`config.mk`:
```
export PLATFORM = asap7
export DESIGN_NAME = seq01_tx
export DESIGN_NICKNAME = d
export VERILOG_FILES = /design/src/rtl/seq01_tx.sv
export SDC_FILE = /design/constraint.sdc
export NUM_CORES = 1
export LEC_CHECK = 0
export ABC_CLOCK_PERIOD_IN_PS = 310
export BUFFER_PORTS_ARGS = -buffer_cell BUFx2_ASAP7_75t_R
export CORE_UTILIZATION = 56
export CORNER = TC
export DETAILED_ROUTE_END_ITERATION = 6
export PLACE_DENSITY = 0.8
export SYNTH_ARGS = -nofsm -noshare
export SYNTH_HDL_FRONTEND = slang
export SYNTH_SLANG_ARGS = --single-unit
```
`constraint.sdc`:
```
# times in ps, capacitances in fF
create_clock -name clk -period 310 [get_ports clk]
set_input_delay 15.5 -clock clk [delete_from_list [all_inputs] [get_ports clk]]
set_output_delay 15.5 -clock clk [all_outputs]
set_load 0.5 [all_outputs]
```
`src/rtl/seq01_tx.sv`:
```
// rtl/seq01_tx.sv - "01"-framed MSB-first serial transmitter with 0->1 edge counter
module seq01_tx #(
  parameter int WIDTH = 8,
  parameter int CNTW  = 4
) (
  input  logic             clk,
  input  logic             rst,
  input  logic [WIDTH-1:0] din,
  input  logic             load,
  output logic             busy,
  output logic             x_out,
  output logic             frame,
  output logic             done,
  output logic [CNTW-1:0]  edge_cnt
);

  localparam int BW = (WIDTH > 2) ? $clog2(WIDTH) : 1;

  typedef enum logic [2:0] {IDLE, PRE0, PRE1, DATA, DONE} state_t;

  state_t           state, state_n;
  logic [WIDTH-1:0] shift, shift_n;
  logic [BW-1:0]    bit_cnt, bit_cnt_n;
  logic [CNTW-1:0]  edge_cnt_n;
  logic             x_n, busy_n, frame_n, done_n;

  always_ff @(posedge clk or posedge rst) begin
    if (rst) begin
      state    <= IDLE;
      shift    <= '0;
      bit_cnt  <= '0;
      edge_cnt <= '0;
      x_out    <= 1'b1;
      busy     <= 1'b0;
      frame    <= 1'b0;
      done     <= 1'b0;
    end else begin
      state    <= state_n;
      shift    <= shift_n;
      bit_cnt  <= bit_cnt_n;
      edge_cnt <= edge_cnt_n;
      x_out    <= x_n;
      busy     <= busy_n;
      frame    <= frame_n;
      done     <= done_n;
    end
  end

  // Outputs are decoded from the next state so they appear registered with that state.
  always_comb begin
    state_n    = state;
    shift_n    = shift;
    bit_cnt_n  = bit_cnt;
    edge_cnt_n = edge_cnt;
    x_n        = 1'b1;
    busy_n     = 1'b0;
    frame_n    = 1'b0;
    done_n     = 1'b0;

    case (state)
      IDLE, DONE: begin
        if (load) begin
          state_n    = PRE0;
          shift_n    = din;
          edge_cnt_n = '0;
        end else begin
          state_n = IDLE;
        end
      end
      PRE0: state_n = PRE1;
      PRE1: begin
        state_n   = DATA;
        bit_cnt_n = '0;
      end
      DATA: begin
        if (bit_cnt == BW'(WIDTH - 1)) state_n = DONE;
        else bit_cnt_n = bit_cnt + 1'b1;
      end
      default: state_n = IDLE;
    endcase

    case (state_n)
      PRE0: begin
        x_n    = 1'b0;
        busy_n = 1'b1;
      end
      PRE1: busy_n = 1'b1;
      DATA: begin
        x_n     = shift[WIDTH-1];
        shift_n = {shift[WIDTH-2:0], 1'b0};
        busy_n  = 1'b1;
        frame_n = 1'b1;
      end
      DONE: done_n = 1'b1;
      default: ;
    endcase

    // Only rising transitions inside a frame count; the idle line never produces one.
    if (state_n != IDLE && x_n && !x_out)
      edge_cnt_n = edge_cnt + 1'b1;
  end

endmodule

```
Yosys cells after proc, flatten, opt, wreduce, memory -nomap -nowiden:

Index checks and enable logic that the tools add are counted.

* register bits after elaboration: 22
* output and inout bits: 8
* logic and storage cells: 50

* add/sub/neg operators: 2
* eq/ne operators: 10
* muxes and demuxes: 15
* reduce and logical (&&, ||, !) cells: 15

Operators with widths (number)
* 8-bit 2-to-1 mux: 3
* 3-bit by 2-bit == test with 1-bit output (second input constant): 4
* 4-bit 2-to-1 mux: 3
* 3-bit one-hot mux with 4 select lines: 1
* 2-bit nonzero test: 5
* 3-bit == test (second input constant): 3
* 3-bit by 1-bit == test with 1-bit output (second input constant): 2
* 3-bit 2-to-1 mux: 2
* 3-bit one-hot mux with 2 select lines: 1
* 2-bit AND reduction: 3
* 4-bit by 1-bit adder with 4-bit output (second input constant): 1
* 1-bit 2-to-1 mux: 4
* 3-bit by 1-bit adder with 3-bit output (second input constant): 1
* 3-bit logical NOT: 1
* 3-bit nonzero test: 1
* 3-bit OR reduction: 1
* 1-bit logical AND: 2
* 2-bit != test (second input constant): 1
* 1-bit one-hot mux with 2 select lines: 1
* 2-bit OR reduction: 1
* 1-bit logical NOT: 1

Longest topological paths before layout:

Gate-level depths: netlist of the first run.

* depth in word-level cells: 9
* gate-level depth with buffers: 6
* gate-level depth less buffers: 4

Worst setup path before layout of the first run:

No wires, ideal clock.

* path kind: register to register
* start point: reg bit_cnt[0]
* end point: reg edge_cnt[0]
* library setup time: 8.5 ps
* arrival time: 233.0 ps
* setup slack: 68.5 ps
* cell stages (with the launch flop): 6
* path buffers: 1
* cells stage by stage: DFFASRHQNx1 -> BUFx6f -> OR4x2 -> OA211x2 -> OA211x2 -> AO21x2

* longest elaborated chain between the ends: 9

Ends and longest elaborated chain
* from (decl): RTL line 23 `logic [BW-1:0] bit_cnt, bit_cnt_n;`
* from (signal assigned): RTL line 40 `bit_cnt <= bit_cnt_n;`
* 3-bit == test *: RTL line 76 `if (bit_cnt == BW'(WIDTH - 1)) state_n = DONE;`
* 3-bit 2-to-1 mux *: RTL line 76
* 3-bit one-hot mux with 4 select lines *: RTL line 60 `case (state)`
* 3-bit by 2-bit == test with 1-bit output / 3-bit by 1-bit == test with 1-bit output (equally long branches): RTL line 82 `case (state_n)`
* 1-bit one-hot mux with 2 select lines: RTL line 82
* 1-bit logical AND * (2 in series): RTL line 99 `if (state_n != IDLE && x_n && !x_out)`
* 2-bit nonzero test (no source line)
* 2-bit AND reduction (no source line)
* to (signal assigned): RTL line 41 `edge_cnt <= edge_cnt_n;`
* to (decl): RTL line 14 `output logic [CNTW-1:0] edge_cnt`

Mark *: on every way between the ends. The rest lies on a longest branch, timed or not.
A chain may end at the register's enable or synchronous reset.

Worst setup path in the final report of the first run:

* start point: reg bit_cnt[1]
* end point: reg shift[5]

* longest elaborated chain between the ends: 6

Ends and longest elaborated chain
* 3-bit == test *: RTL line 76
* 3-bit 2-to-1 mux *: RTL line 76
* 3-bit one-hot mux with 4 select lines *: RTL line 60
* 3-bit by 2-bit == test with 1-bit output *: RTL line 82
* 2-bit nonzero test (no source line)
* 2-bit AND reduction (no source line)
* to (signal assigned): RTL line 39 `shift <= shift_n;`
* to (decl): RTL line 22 `logic [WIDTH-1:0] shift, shift_n;`

Marked as above.

==> results.md, run 1 <==
* Status: complete, no violations
* Final worst setup slack at 39.77 ps
* Fmax achieved at 3701 MHz
* R2r worst-path depth at 5
* Maxcap violations at 0
* Synthesized netlist cell count at 108
* Synth cell types at 23
* Hold path start: din[6]
* Reg2reg setup slack at 40 ps
* CP startpoint: bit_cnt[1]$_DFFE_PP0P_
* Seq/Total Area, Yosys at 0.4991
* Critical path arrival at 304 ps
* All-Layer GR Usage at 0.06466
* Req. time, crit path at 344 ps
* Async S/R FF share, synth at 1.000
* Synth top cells by count: DFFASRHQNx1, NAND2x1, OA21x2, INVx1, OA211x2
* Die Footprint at 53.82 sq um
* Post-Syn Area at 15.95 sq um
* Clock slew at reported path FFs at 38 ps
* Worst hold path class: in -> reg
* Vias at 1065
* Vias in the first global route at 1017
* Dpl cell area at 18.95 sq um
* Final hold violation count at 0
* Util after Layout at 0.7191
* Wire length per cell at 1.394 um
* Maximum VDD drop at 9.908 mV
* Area delta synth->final at 22.39%
* Yosys top cell by area: DFFASRHQNx1
* Worst reg2reg path endpoint: shift[5]$_DFFE_PP0P_
* CP Class: reg -> reg
* Fillers at 146
* Slew margin rel. at 0.4537
* Place WS at 46.85 ps
* FP Rows at 19
* Worst-Skew Late Latency at 48 ps
* Crit path time final at 270.2 ps
* DRC Markers at 0
* HPWL after DPL at 200.5 um
* Unrepaired setup endpoints after global routing: no
* Post-CTS setup buffers at 0
* Total core area at 27.15 sq um
* Hold path depth at 3
* Gr ovfl total at 0
* Static Leak at 12.60 nW
* R2r startpoint: bit_cnt[1]$_DFFE_PP0P_
* Setup TNS at 0 ps
* Area contributors post-synth: DFFASRHQNx1, OA21x2, NAND2x1, OA211x2, INVx1
* Clock sinks at 21
* Antenna cells at 0
* Top-area cell type share of the netlist area at 0.4991
* CP cell instances: OR4x2 -> AND3x1 -> BUFx6f -> NAND2x1 -> OA21x2
* Total I/O pin count at 19
* 1st-iter DRT viols at 29
* CP max FO at 12
* Final std cells w/o fill at 188
* Startpoint types: flip-flop
* First-pass GRT wire length at 444 um
* Post-Syn Area per Cell at 0.1477 sq um
* ANT nets after route at 0
* Final setup skew at 5.077 ps
* Detailed Routing Iterations Pass 1 at 3
* YS warnings at 1
* Layout cell share with drive strength beyond 1 at 0.3933
* Critical Path Slowest Stage Cell: DFFASRHQNx1
* Port bufs at 18
* Number of cells upsized or downsized after cts at 0
* Routed WL at 262 um
* Die W at 7.336 um
* WHS at 3.699 ps
* Total power at 0.4212 mW
* Clock root cell: BUFx2
* Ys flop type: DFFASRHQNx1
* Power Density at 21570 nW/um^2
* Vias per cell at 5.665
* Clk buf depth at 2
* Final nets at 162
* Inserted Clock Buffers at 3
* H-tree level count at 1
* Critical path endpoint category: flip-flop
* Period utilisation layout at 0.8717
* Dpl cells at 182
* # hold bufs at CTS at 2
* CTS tree: built
* Largest stage delay, worst path at 82 ps
* Count of final setup violators at 0
* Worst-Margin Slew at 174.8 ps
* Hold EP: shift[6]$_DFFE_PP0P_
* Top-count cell post-synth: DFFASRHQNx1
* Seq cells post-synth at 21
* Largest net degree at the start of global routing at 22
* Starting density of the core at 0.5876
* Die Y at 7.336 um
* Final Cell Area at 19.52 sq um
* Final GP Congestion at 0.4879
* Slew Viols, Final at 0
[power by group]
group          total [mW]  switching [mW]  internal, mW
sequential          0.156          0.0297         0.126
combinational       0.217          0.0960         0.121
clock              0.0483          0.0248        0.0235
total               0.421           0.150         0.271
[worst max path at each step]
stage                                         end  slack, ps  cells past startpoint
final                        shift[5]$_DFFE_PP0P_         40                      5
after global routing         shift[5]$_DFFE_PP0P_         34                      5
after floorplan           edge_cnt[0]$_DFFE_PP0P_         68                      5
after global placement       shift[3]$_DFFE_PP0P_         54                      5
after detailed placement     shift[5]$_DFFE_PP0P_         47                      5
after CTS                    shift[5]$_DFFE_PP0P_         40                      5
[per-layer routing]
metal,track usage,wire (um),vias to the layer above,share of wire
M6,0,0,0,0
M5,0.01728,8,0,0.031
M4,0.02254,22,14,0.084
M7,0,0,-,0
M3,0.1396,132,53,0.50
M1,-,-,414,-
M2,0.1362,98,584,0.37
[placed cells by master (no fill, tap or decap), drive strengths merged]
cell type	count
AND2	1
XNOR2	1
OR4	1
AOI21	2
AO22	1
AND3	3
AO21	6
OR2	2
NOR2	4
NAND2	16
NAND3	1
OA21	15
OR3	4
OA211	6
TIEHI	21
OAI21	2
BUF	28
INV	14
XOR2	1
DFFASRHQN	21
[registers in the layout, indices dropped and copies added, names as in the netlist]
register	count
state	2
busy	1
done	1
x_out	1
shift	8
frame	1
bit_cnt	3
edge_cnt	4
[worst max-delay path: cells and delay by family, from the launching register on]
kind | cells | cell delay [ps]
DFF | 1 | 82
AOI/OAI and AO/OA | 1 | 24
buffers and inverters | 1 | 36
and+or+nand+nor | 3 | 113
[cell type report]
| type | instances | area (sq um) | share of cell area |
|---|---|---|---|
| flip-flops and latches | 21 | 7.961 | 0.4078 |
| well taps | 38 | 1.108 | 0.05676 |
| tie cells | 21 | 0.9185 | 0.04705 |
| inverters | 14 | 0.6124 | 0.03137 |
| repair buffers | 24 | 1.866 | 0.09559 |
| clock buffers | 4 | 0.4228 | 0.02166 |
| multi-input cells | 66 | 6.634 | 0.3398 |
[cell families (layout without fill, tap and decap cells)]
kind of cell,count (synthesis),count (layout),share of synthesized area
AOI/OAI and AO/OA,32,32,0.2139
buffers and inverters,20,42,0.08227
and+or+nand+nor,32,32,0.1819
xor gates and xnor gates,2,2,0.02011
other,1,21,0.002742
DFF,21,21,0.4991
Note: power is estimated with default switching activity, not from simulation.
==> inputs of run 2 (changes only) <==
Settings changed: ABC_AREA set to 1, PLACE_DENSITY 0.8 to 0.79.
==> run 2 against run 1 <==
Against the previous run:
- first-iteration DRC count down 17%
- final cell count increased by 8.5%
- clock skew is 0.41 ps lower
- synthesized cell count rose by 5.6%
- sequential share of layout area decreased by 4.0 points
- combinational power grew 53%
- non-clock buffer count grew 5
- setup slack got worse by 16 ps
- total power rose by 28%
- via count is 5.5% higher
- core utilization rose by 0.88 points
==> results.md, run 2 <==
* Status: complete, no violations
* Commonest non-fill, non-tap cells in the layout: BUFx2, DFFASRHQNx1, TIEHIx1
* Final nets at 176 (+8.6%)
* Area delta synth->final at 24.06%
* Slew margin rel. at 0.4419 (-0.01177)
* Area contributors post-synth: DFFASRHQNx1, AOI21x1, AOI22x1, NAND3x1, NAND2x1
* Gr ovfl total at 0 (unchanged)
* Count of final setup violators at 0 (unchanged)
* Hold path depth at 4 (+1)
* Post-CTS setup buffers at 0 (unchanged)
* Worst-Skew Late Latency at 47 ps (about the same)
* Top-area cell type share of the netlist area at 0.4561 (-0.04295)
* Async S/R FF share, synth at 1.000 (unchanged)
* Routed WL at 285 um (+8.8%)
* CP Class: reg -> reg
* Biggest regs: shift (8), edge_cnt (4), bit_cnt (3)
* Top reg by flops: shift
* Synth cell types at 25 (+8.7%)
* Die Footprint at 57.49 sq um (+6.8%)
* Worst-Margin Slew at 178.6 ps (+3.768 ps)
* Starting density of the core at 0.5868 (-0.0007972)
* Maximum VDD drop at 14.31 mV (+44%)
* Final hold violation count at 0 (unchanged)
* Ys flop type: DFFASRHQNx1
* Antenna cells at 0 (unchanged)
* Crit path time final at 286.7 ps (+16.42 ps)
* Clock slew at reported path FFs at 36 ps (-2 ps)
* WHS at 3.180 ps (-0.5186 ps)
* Largest net degree at the start of global routing at 22 (unchanged)
* Number of cells upsized or downsized after cts at 0 (unchanged)
* 1st-iter DRT viols at 24 (-17%)
* Clock root cell: BUFx2
* Static Leak at 13.49 nW (+7.0%)
* Req. time, crit path at 342 ps (-2 ps)
* ANT nets after route at 0 (unchanged)
* DRC Markers at 0 (unchanged)
* Clock sinks at 21 (unchanged)
* Critical Path Slowest Stage Cell: DFFASRHQNx1
* Worst hold path class: in -> reg
* Slew Viols, Final at 0 (unchanged)
* First-pass GRT wire length at 498 um (+12%)
* Die W at 7.582 um (+3.4%)
* HPWL after DPL at 216.1 um (+7.8%)
* CTS tree: built
* Clk buf depth at 2 (unchanged)
* Die Y at 7.582 um (+3.4%)
* Synth top cells by count: DFFASRHQNx1, INVx1, AOI21x1, NAND2x1, NOR2x1
* CP cell instances: BUFx3 -> INVx5 -> NAND2x2 -> AOI21x1 -> NAND2x2 -> NAND2x2 -> AOI21x1 -> AOI21x1
* Detailed Routing Iterations Pass 1 at 2 (-1)
* Seq cells post-synth at 21 (unchanged)
* Vias at 1124 (+5.5%)
* Period utilisation layout at 0.9247 (+0.05297)
* Setup TNS at 0 ps (unchanged)
* Seq/Total Area, Yosys at 0.4561 (-0.04295)
* Vias per cell at 5.510 (-2.7%)
* Largest stage delay, worst path at 85 ps (+3 ps)
* Dpl cell area at 20.78 sq um (+9.6%)
* Commonest non-fill, non-tap cell in the layout: BUFx2
* Startpoint types: flip-flop
* Post-Syn Area per Cell at 0.1531 sq um (+3.7%)
* Layout cell share with drive strength beyond 1 at 0.2866 (-0.1067)
* Inserted Clock Buffers at 3 (unchanged)
* Post-Syn Area at 17.45 sq um (+9.4%)
* YS warnings at 1 (unchanged)
* Unrepaired setup endpoints after global routing: no
* Maxcap violations at 0 (unchanged)
* Wire length per cell at 1.397 um (+0.25%)
* # hold bufs at CTS at 8 (+6)
* FP Rows at 20 (+1)
* Total I/O pin count at 19 (unchanged)
* Final Cell Area at 21.65 sq um (+11%)
* Yosys top cell by area: DFFASRHQNx1
* Synthesized netlist cell count at 114 (+5.6%)
* Port bufs at 18 (unchanged)
* Power Density at 24920 nW/um^2 (+15%)
* All-Layer GR Usage at 0.06686 (+0.002201)
* Vias in the first global route at 1083 (+6.5%)
* Final GP Congestion at 0.4722 (-3.2%)
* Top-count cell post-synth: DFFASRHQNx1
* H-tree level count at 1 (unchanged)
* Critical path arrival at 319 ps (+15 ps)
* Final setup skew at 4.664 ps (-0.4125 ps)
* Total core area at 29.74 sq um (+9.6%)
* Largest register FFs at 8 (unchanged)
* R2r worst-path depth at 8 (+3)
* CP max FO at 8 (-4)
* Critical path endpoint category: flip-flop
* Fmax achieved at 3489 MHz (-5.7%)
-- run 2: worst paths after layout --
kind | start | endpoint | slack (ps)
min in group asynchronous | rst | edge_cnt[2]$_DFFE_PP0P_ | 7
max reg2reg | state[1]$_DFF_PP0_ | edge_cnt[0]$_DFFE_PP0P_ | 23
max in group asynchronous | rst | x_out$_DFF_PP1_ | 229
min | din[3] | shift[3]$_DFFE_PP0P_ | 3
max | state[1]$_DFF_PP0_ | edge_cnt[0]$_DFFE_PP0P_ | 23
min reg2reg | edge_cnt[2]$_DFFE_PP0P_ | edge_cnt[2]$_DFFE_PP0P_ | 56
-- run 2: kinds of logic after synthesis --
logic type / Yosys count / synth area share
buffers and inverters: 21 / 0.07101
DFF: 21 / 0.4561
xor gates and xnor gates: 3 / 0.02757
other: 1 / 0.002506
AOI/OAI and AO/OA: 30 / 0.2055
and+or+nand+nor: 38 / 0.2373
-- run 2: area by class of cell --
cell class / instances / area [sq um]
repair buffers: 29 / 2.216
tie cells: 21 / 0.9185
clock buffers: 4 / 0.2916
fillers: 158 / 8.092
multi-input cells: 71 / 8.209
flip-flops and latches: 21 / 7.961
well taps: 40 / 1.166
inverters: 18 / 0.8894
-- run 2: where the power goes --
| group | internal (mW) | switching, mW |
|---|---|---|
| sequential | 0.135 | 0.0365 |
| clock | 0.0132 | 0.0238 |
| combinational | 0.132 | 0.198 |
| total | 0.281 | 0.258 |
-- run 2: critical path: cells and delay by family (launching register included) --
family	cells	cell delay, ps
compound gates	3	79
flops	1	85
buf+inv	2	48
simple gates	3	58
-- run 2: per-stage QoR --
| stage | setup WS [ps] | total power, mW | util | instances |
|---|---|---|---|---|
| final | 23.35 | 0.5395 | 0.7279 | 204 |
| after global placement | 32.95 | 0.4979 | 0.6985 | 192 |
| after detailed placement | 24.36 | 0.5038 | 0.6985 | 192 |
| after floorplan | 49.57 | 0.4600 | - | 134 |
| after global routing | 14.40 | 0.5621 | 0.7279 | 204 |
| after CTS | 26.14 | 0.5411 | 0.7279 | 204 |
-- run 2: metal layers --
metal | GRT usage | vias up | routed length [um] | share of wire
M6 | 0 | 0 | 0 | 0
M4 | 0.01568 | 10 | 18 | 0.063
M5 | 0.02547 | 0 | 11 | 0.039
M1 | - | 453 | - | -
M3 | 0.1303 | 50 | 144 | 0.51
M2 | 0.1563 | 611 | 110 | 0.39
M7 | 0 | - | 0 | 0
==> inputs of run 3 (changes only) <==
Settings changed: CORE_UTILIZATION 56 to 26, PLACE_DENSITY 0.79 to unset.
==> run 3 against run 2 <==
Against the previous run:
- final cell count up 9.8%
- largest cell class unchanged
- core utilization down 39 points
- cell area up 2.7%
- highest routed layer unchanged
- first-iteration DRC count up 4.2%
- combinational power down 2%
- sequential cell count unchanged
- count of clock-buffer cells in the layout unchanged
- register-to-register slack better by 5 ps
- setup slack better by 5.4 ps
- critical endpoint is now shift[0]$_DFFE_PP0P_
- total power down 0.57%
- routed wire length down 1.8%
- via count up 0.71%
==> results.md, run 3 (same netlist as run 2, synthesis figures left out) <==
* Count of final setup violators at 0 (unchanged)
* Biggest regs: shift (8), edge_cnt (4), bit_cnt (3)
* Clock slew at reported path FFs at 35 ps (about the same)
* Slew Viols, Final at 0 (unchanged)
* First-pass GRT wire length at 470 um (-5.6%)
* Layout cell share with drive strength beyond 1 at 0.2866 (unchanged)
* R2r startpoint: state[1]$_DFF_PP0_
* Starting density of the core at 0.2642 (-0.3225)
* Final hold violation count at 0 (unchanged)
* Area delta synth->final at 27.40%
* CTS tree: built
* CP Class: reg -> reg
* Maximum VDD drop at 3.672 mV (-74%)
* Worst hold path class: in -> reg
* Reg2reg setup slack at 29 ps (+5 ps)
* Number of cells upsized or downsized after cts at 0 (unchanged)
* Final nets at 176 (unchanged)
* Clk buf depth at 2 (unchanged)
* Slew margin rel. at 0.4352 (-0.006765)
* WHS at 0.8721 ps (-2.308 ps)
* Vias in the first global route at 1073 (-0.92%)
* Detailed Routing Iterations Pass 1 at 3 (+1)
* Vias per cell at 5.054 (-8.3%)
* Clock sinks at 21 (unchanged)
* HPWL after DPL at 219.8 um (+1.7%)
* Port bufs at 18 (unchanged)
* Largest net degree at the start of global routing at 22 (unchanged)
* Die Y at 10.19 um (+34%)
* Gr ovfl total at 0 (unchanged)
* Crit path time final at 281.3 ps (-5.390 ps)
* CP cell instances: BUFx6f -> INVx5 -> NAND2x2 -> AOI21x1 -> INVx2 -> AND3x1 -> AO21x2
* Fillers at 342 (+120%)
* Startpoint types: flip-flop
* Final Cell Area at 22.23 sq um (+2.7%)
* Die Footprint at 103.9 sq um (+81%)
* Critical path arrival at 330 ps (+11 ps)
* H-tree level count at 1 (unchanged)
* Inserted Clock Buffers at 3 (unchanged)
* Commonest non-fill, non-tap cells in the layout: BUFx2, DFFASRHQNx1, TIEHIx1
* DRC Markers at 0 (unchanged)
* Wire length per cell at 1.250 um (-11%)
* Total core area at 66.05 sq um (+120%)
* Worst-Skew Late Latency at 47 ps (about the same)
* Static Leak at 13.54 nW (+0.39%)
* WP buf/inv at 3 (+1)
* Clock root cell: BUFx2
* Power Density at 24130 nW/um^2 (-3.2%)
* Worst-Margin Slew at 180.7 ps (+2.165 ps)
* Final setup skew at 3.791 ps (-0.8735 ps)
* Routed WL at 280 um (-1.8%)
* Unrepaired setup endpoints after global routing: no
* Commonest non-fill, non-tap cell in the layout: BUFx2
* FP Rows at 30 (+50%)
* Req. time, crit path at 358 ps (+16 ps)
* Maxcap violations at 0 (unchanged)
* Hold path start: din[1]
* Dpl cells at 212 (+10%)
* Multi-input gate area at 8.209 sq um (unchanged)
* CP max FO at 9 (+1)
* 1st-iter DRT viols at 25 (+4.2%)
* Total I/O pin count at 19 (unchanged)
* Fmax achieved at 3555 MHz (+1.9%)
* Dpl cell area at 21.36 sq um (+2.8%)
* Critical Path Slowest Stage Cell: DFFASRHQNx1
* Status: complete, no violations
* CP startpoint: state[1]$_DFF_PP0_
* Period utilisation layout at 0.9073 (-0.01739)
* Critical path endpoint category: flip-flop
* Setup TNS at 0 ps (unchanged)
* FF/Latch Area at 7.961 sq um (unchanged)
* Antenna cells at 0 (unchanged)
* ANT nets after route at 0 (unchanged)
* Largest register FFs at 8 (unchanged)
* Largest stage delay, worst path at 86 ps (+2 ps)
* Vias at 1132 (+0.71%)
* Largest delay share family, worst path: flip-flops
* Final std cells w/o fill at 224 (+9.8%)
* Final GP Congestion at 0.4813 (+1.9%)
* Top reg by flops: shift
* All-Layer GR Usage at 0.03576 (-0.03110)
* Die W at 10.19 um (+34%)
run 3: repair_timing:
| action | in CTS | in global routing |
|---|---|---|
| endpoints found under the hold margin | 8 | 0 |
| hold buffers | 8 | 0 |
| setup buffers | 0 | 0 |
run 3: layout make-up:
class | instances | share of cell area
well taps | 60 | 0.07869
repair buffers | 29 | 0.09967
tie cells | 21 | 0.04131
multi-input cells | 71 | 0.3692
clock buffers | 4 | 0.01311
inverters | 18 | 0.04000
flip-flops and latches | 21 | 0.3580
run 3: final timing paths:
| kind | end | depth (start not counted) |
|---|---|---|
| worst min-delay path | shift[1]$_DFFE_PP0P_ | 4 |
| worst max-delay path | shift[0]$_DFFE_PP0P_ | 7 |
| min in group asynchronous | frame$_DFF_PP0_ | 2 |
| worst max register to register | shift[0]$_DFFE_PP0P_ | 7 |
| max in group asynchronous | x_out$_DFF_PP1_ | 2 |
| worst min register to register | edge_cnt[2]$_DFFE_PP0P_ | 1 |
run 3: metal layers:
layer / part of all wire / routed length, um / GRT usage
M2: 0.44 / 122 / 0.08984
M3: 0.48 / 133 / 0.06316
M4: 0.057 / 16 / 0.01210
M5: 0.025 / 7 / 0.01050
M6: 0 / 0 / 0
M7: 0 / 0 / 0
run 3: tightest hold or removal path, stage by stage:
cell,delay (ps)
BUFx2,15
BUFx2,18
AOI21x1,11
AOI22x1,9
run 3: power breakdown:
part           total, mW  switching [mW]  leakage (nW)  internal [mW]
sequential         0.174          0.0386          3.73          0.135
combinational      0.325           0.192          9.54          0.133
clock             0.0372          0.0240         0.273         0.0132
run 3: per-stage QoR:
stage               worst slack (ps)    util  power [mW]
detailed placement             27.38  0.3234      0.5035
floorplan                      49.57       -      0.4600
finish                         28.74  0.3366      0.5364
CTS                            27.77  0.3366      0.5413
global route                   12.49  0.3366      0.5613
global placement               26.10  0.3234      0.5033
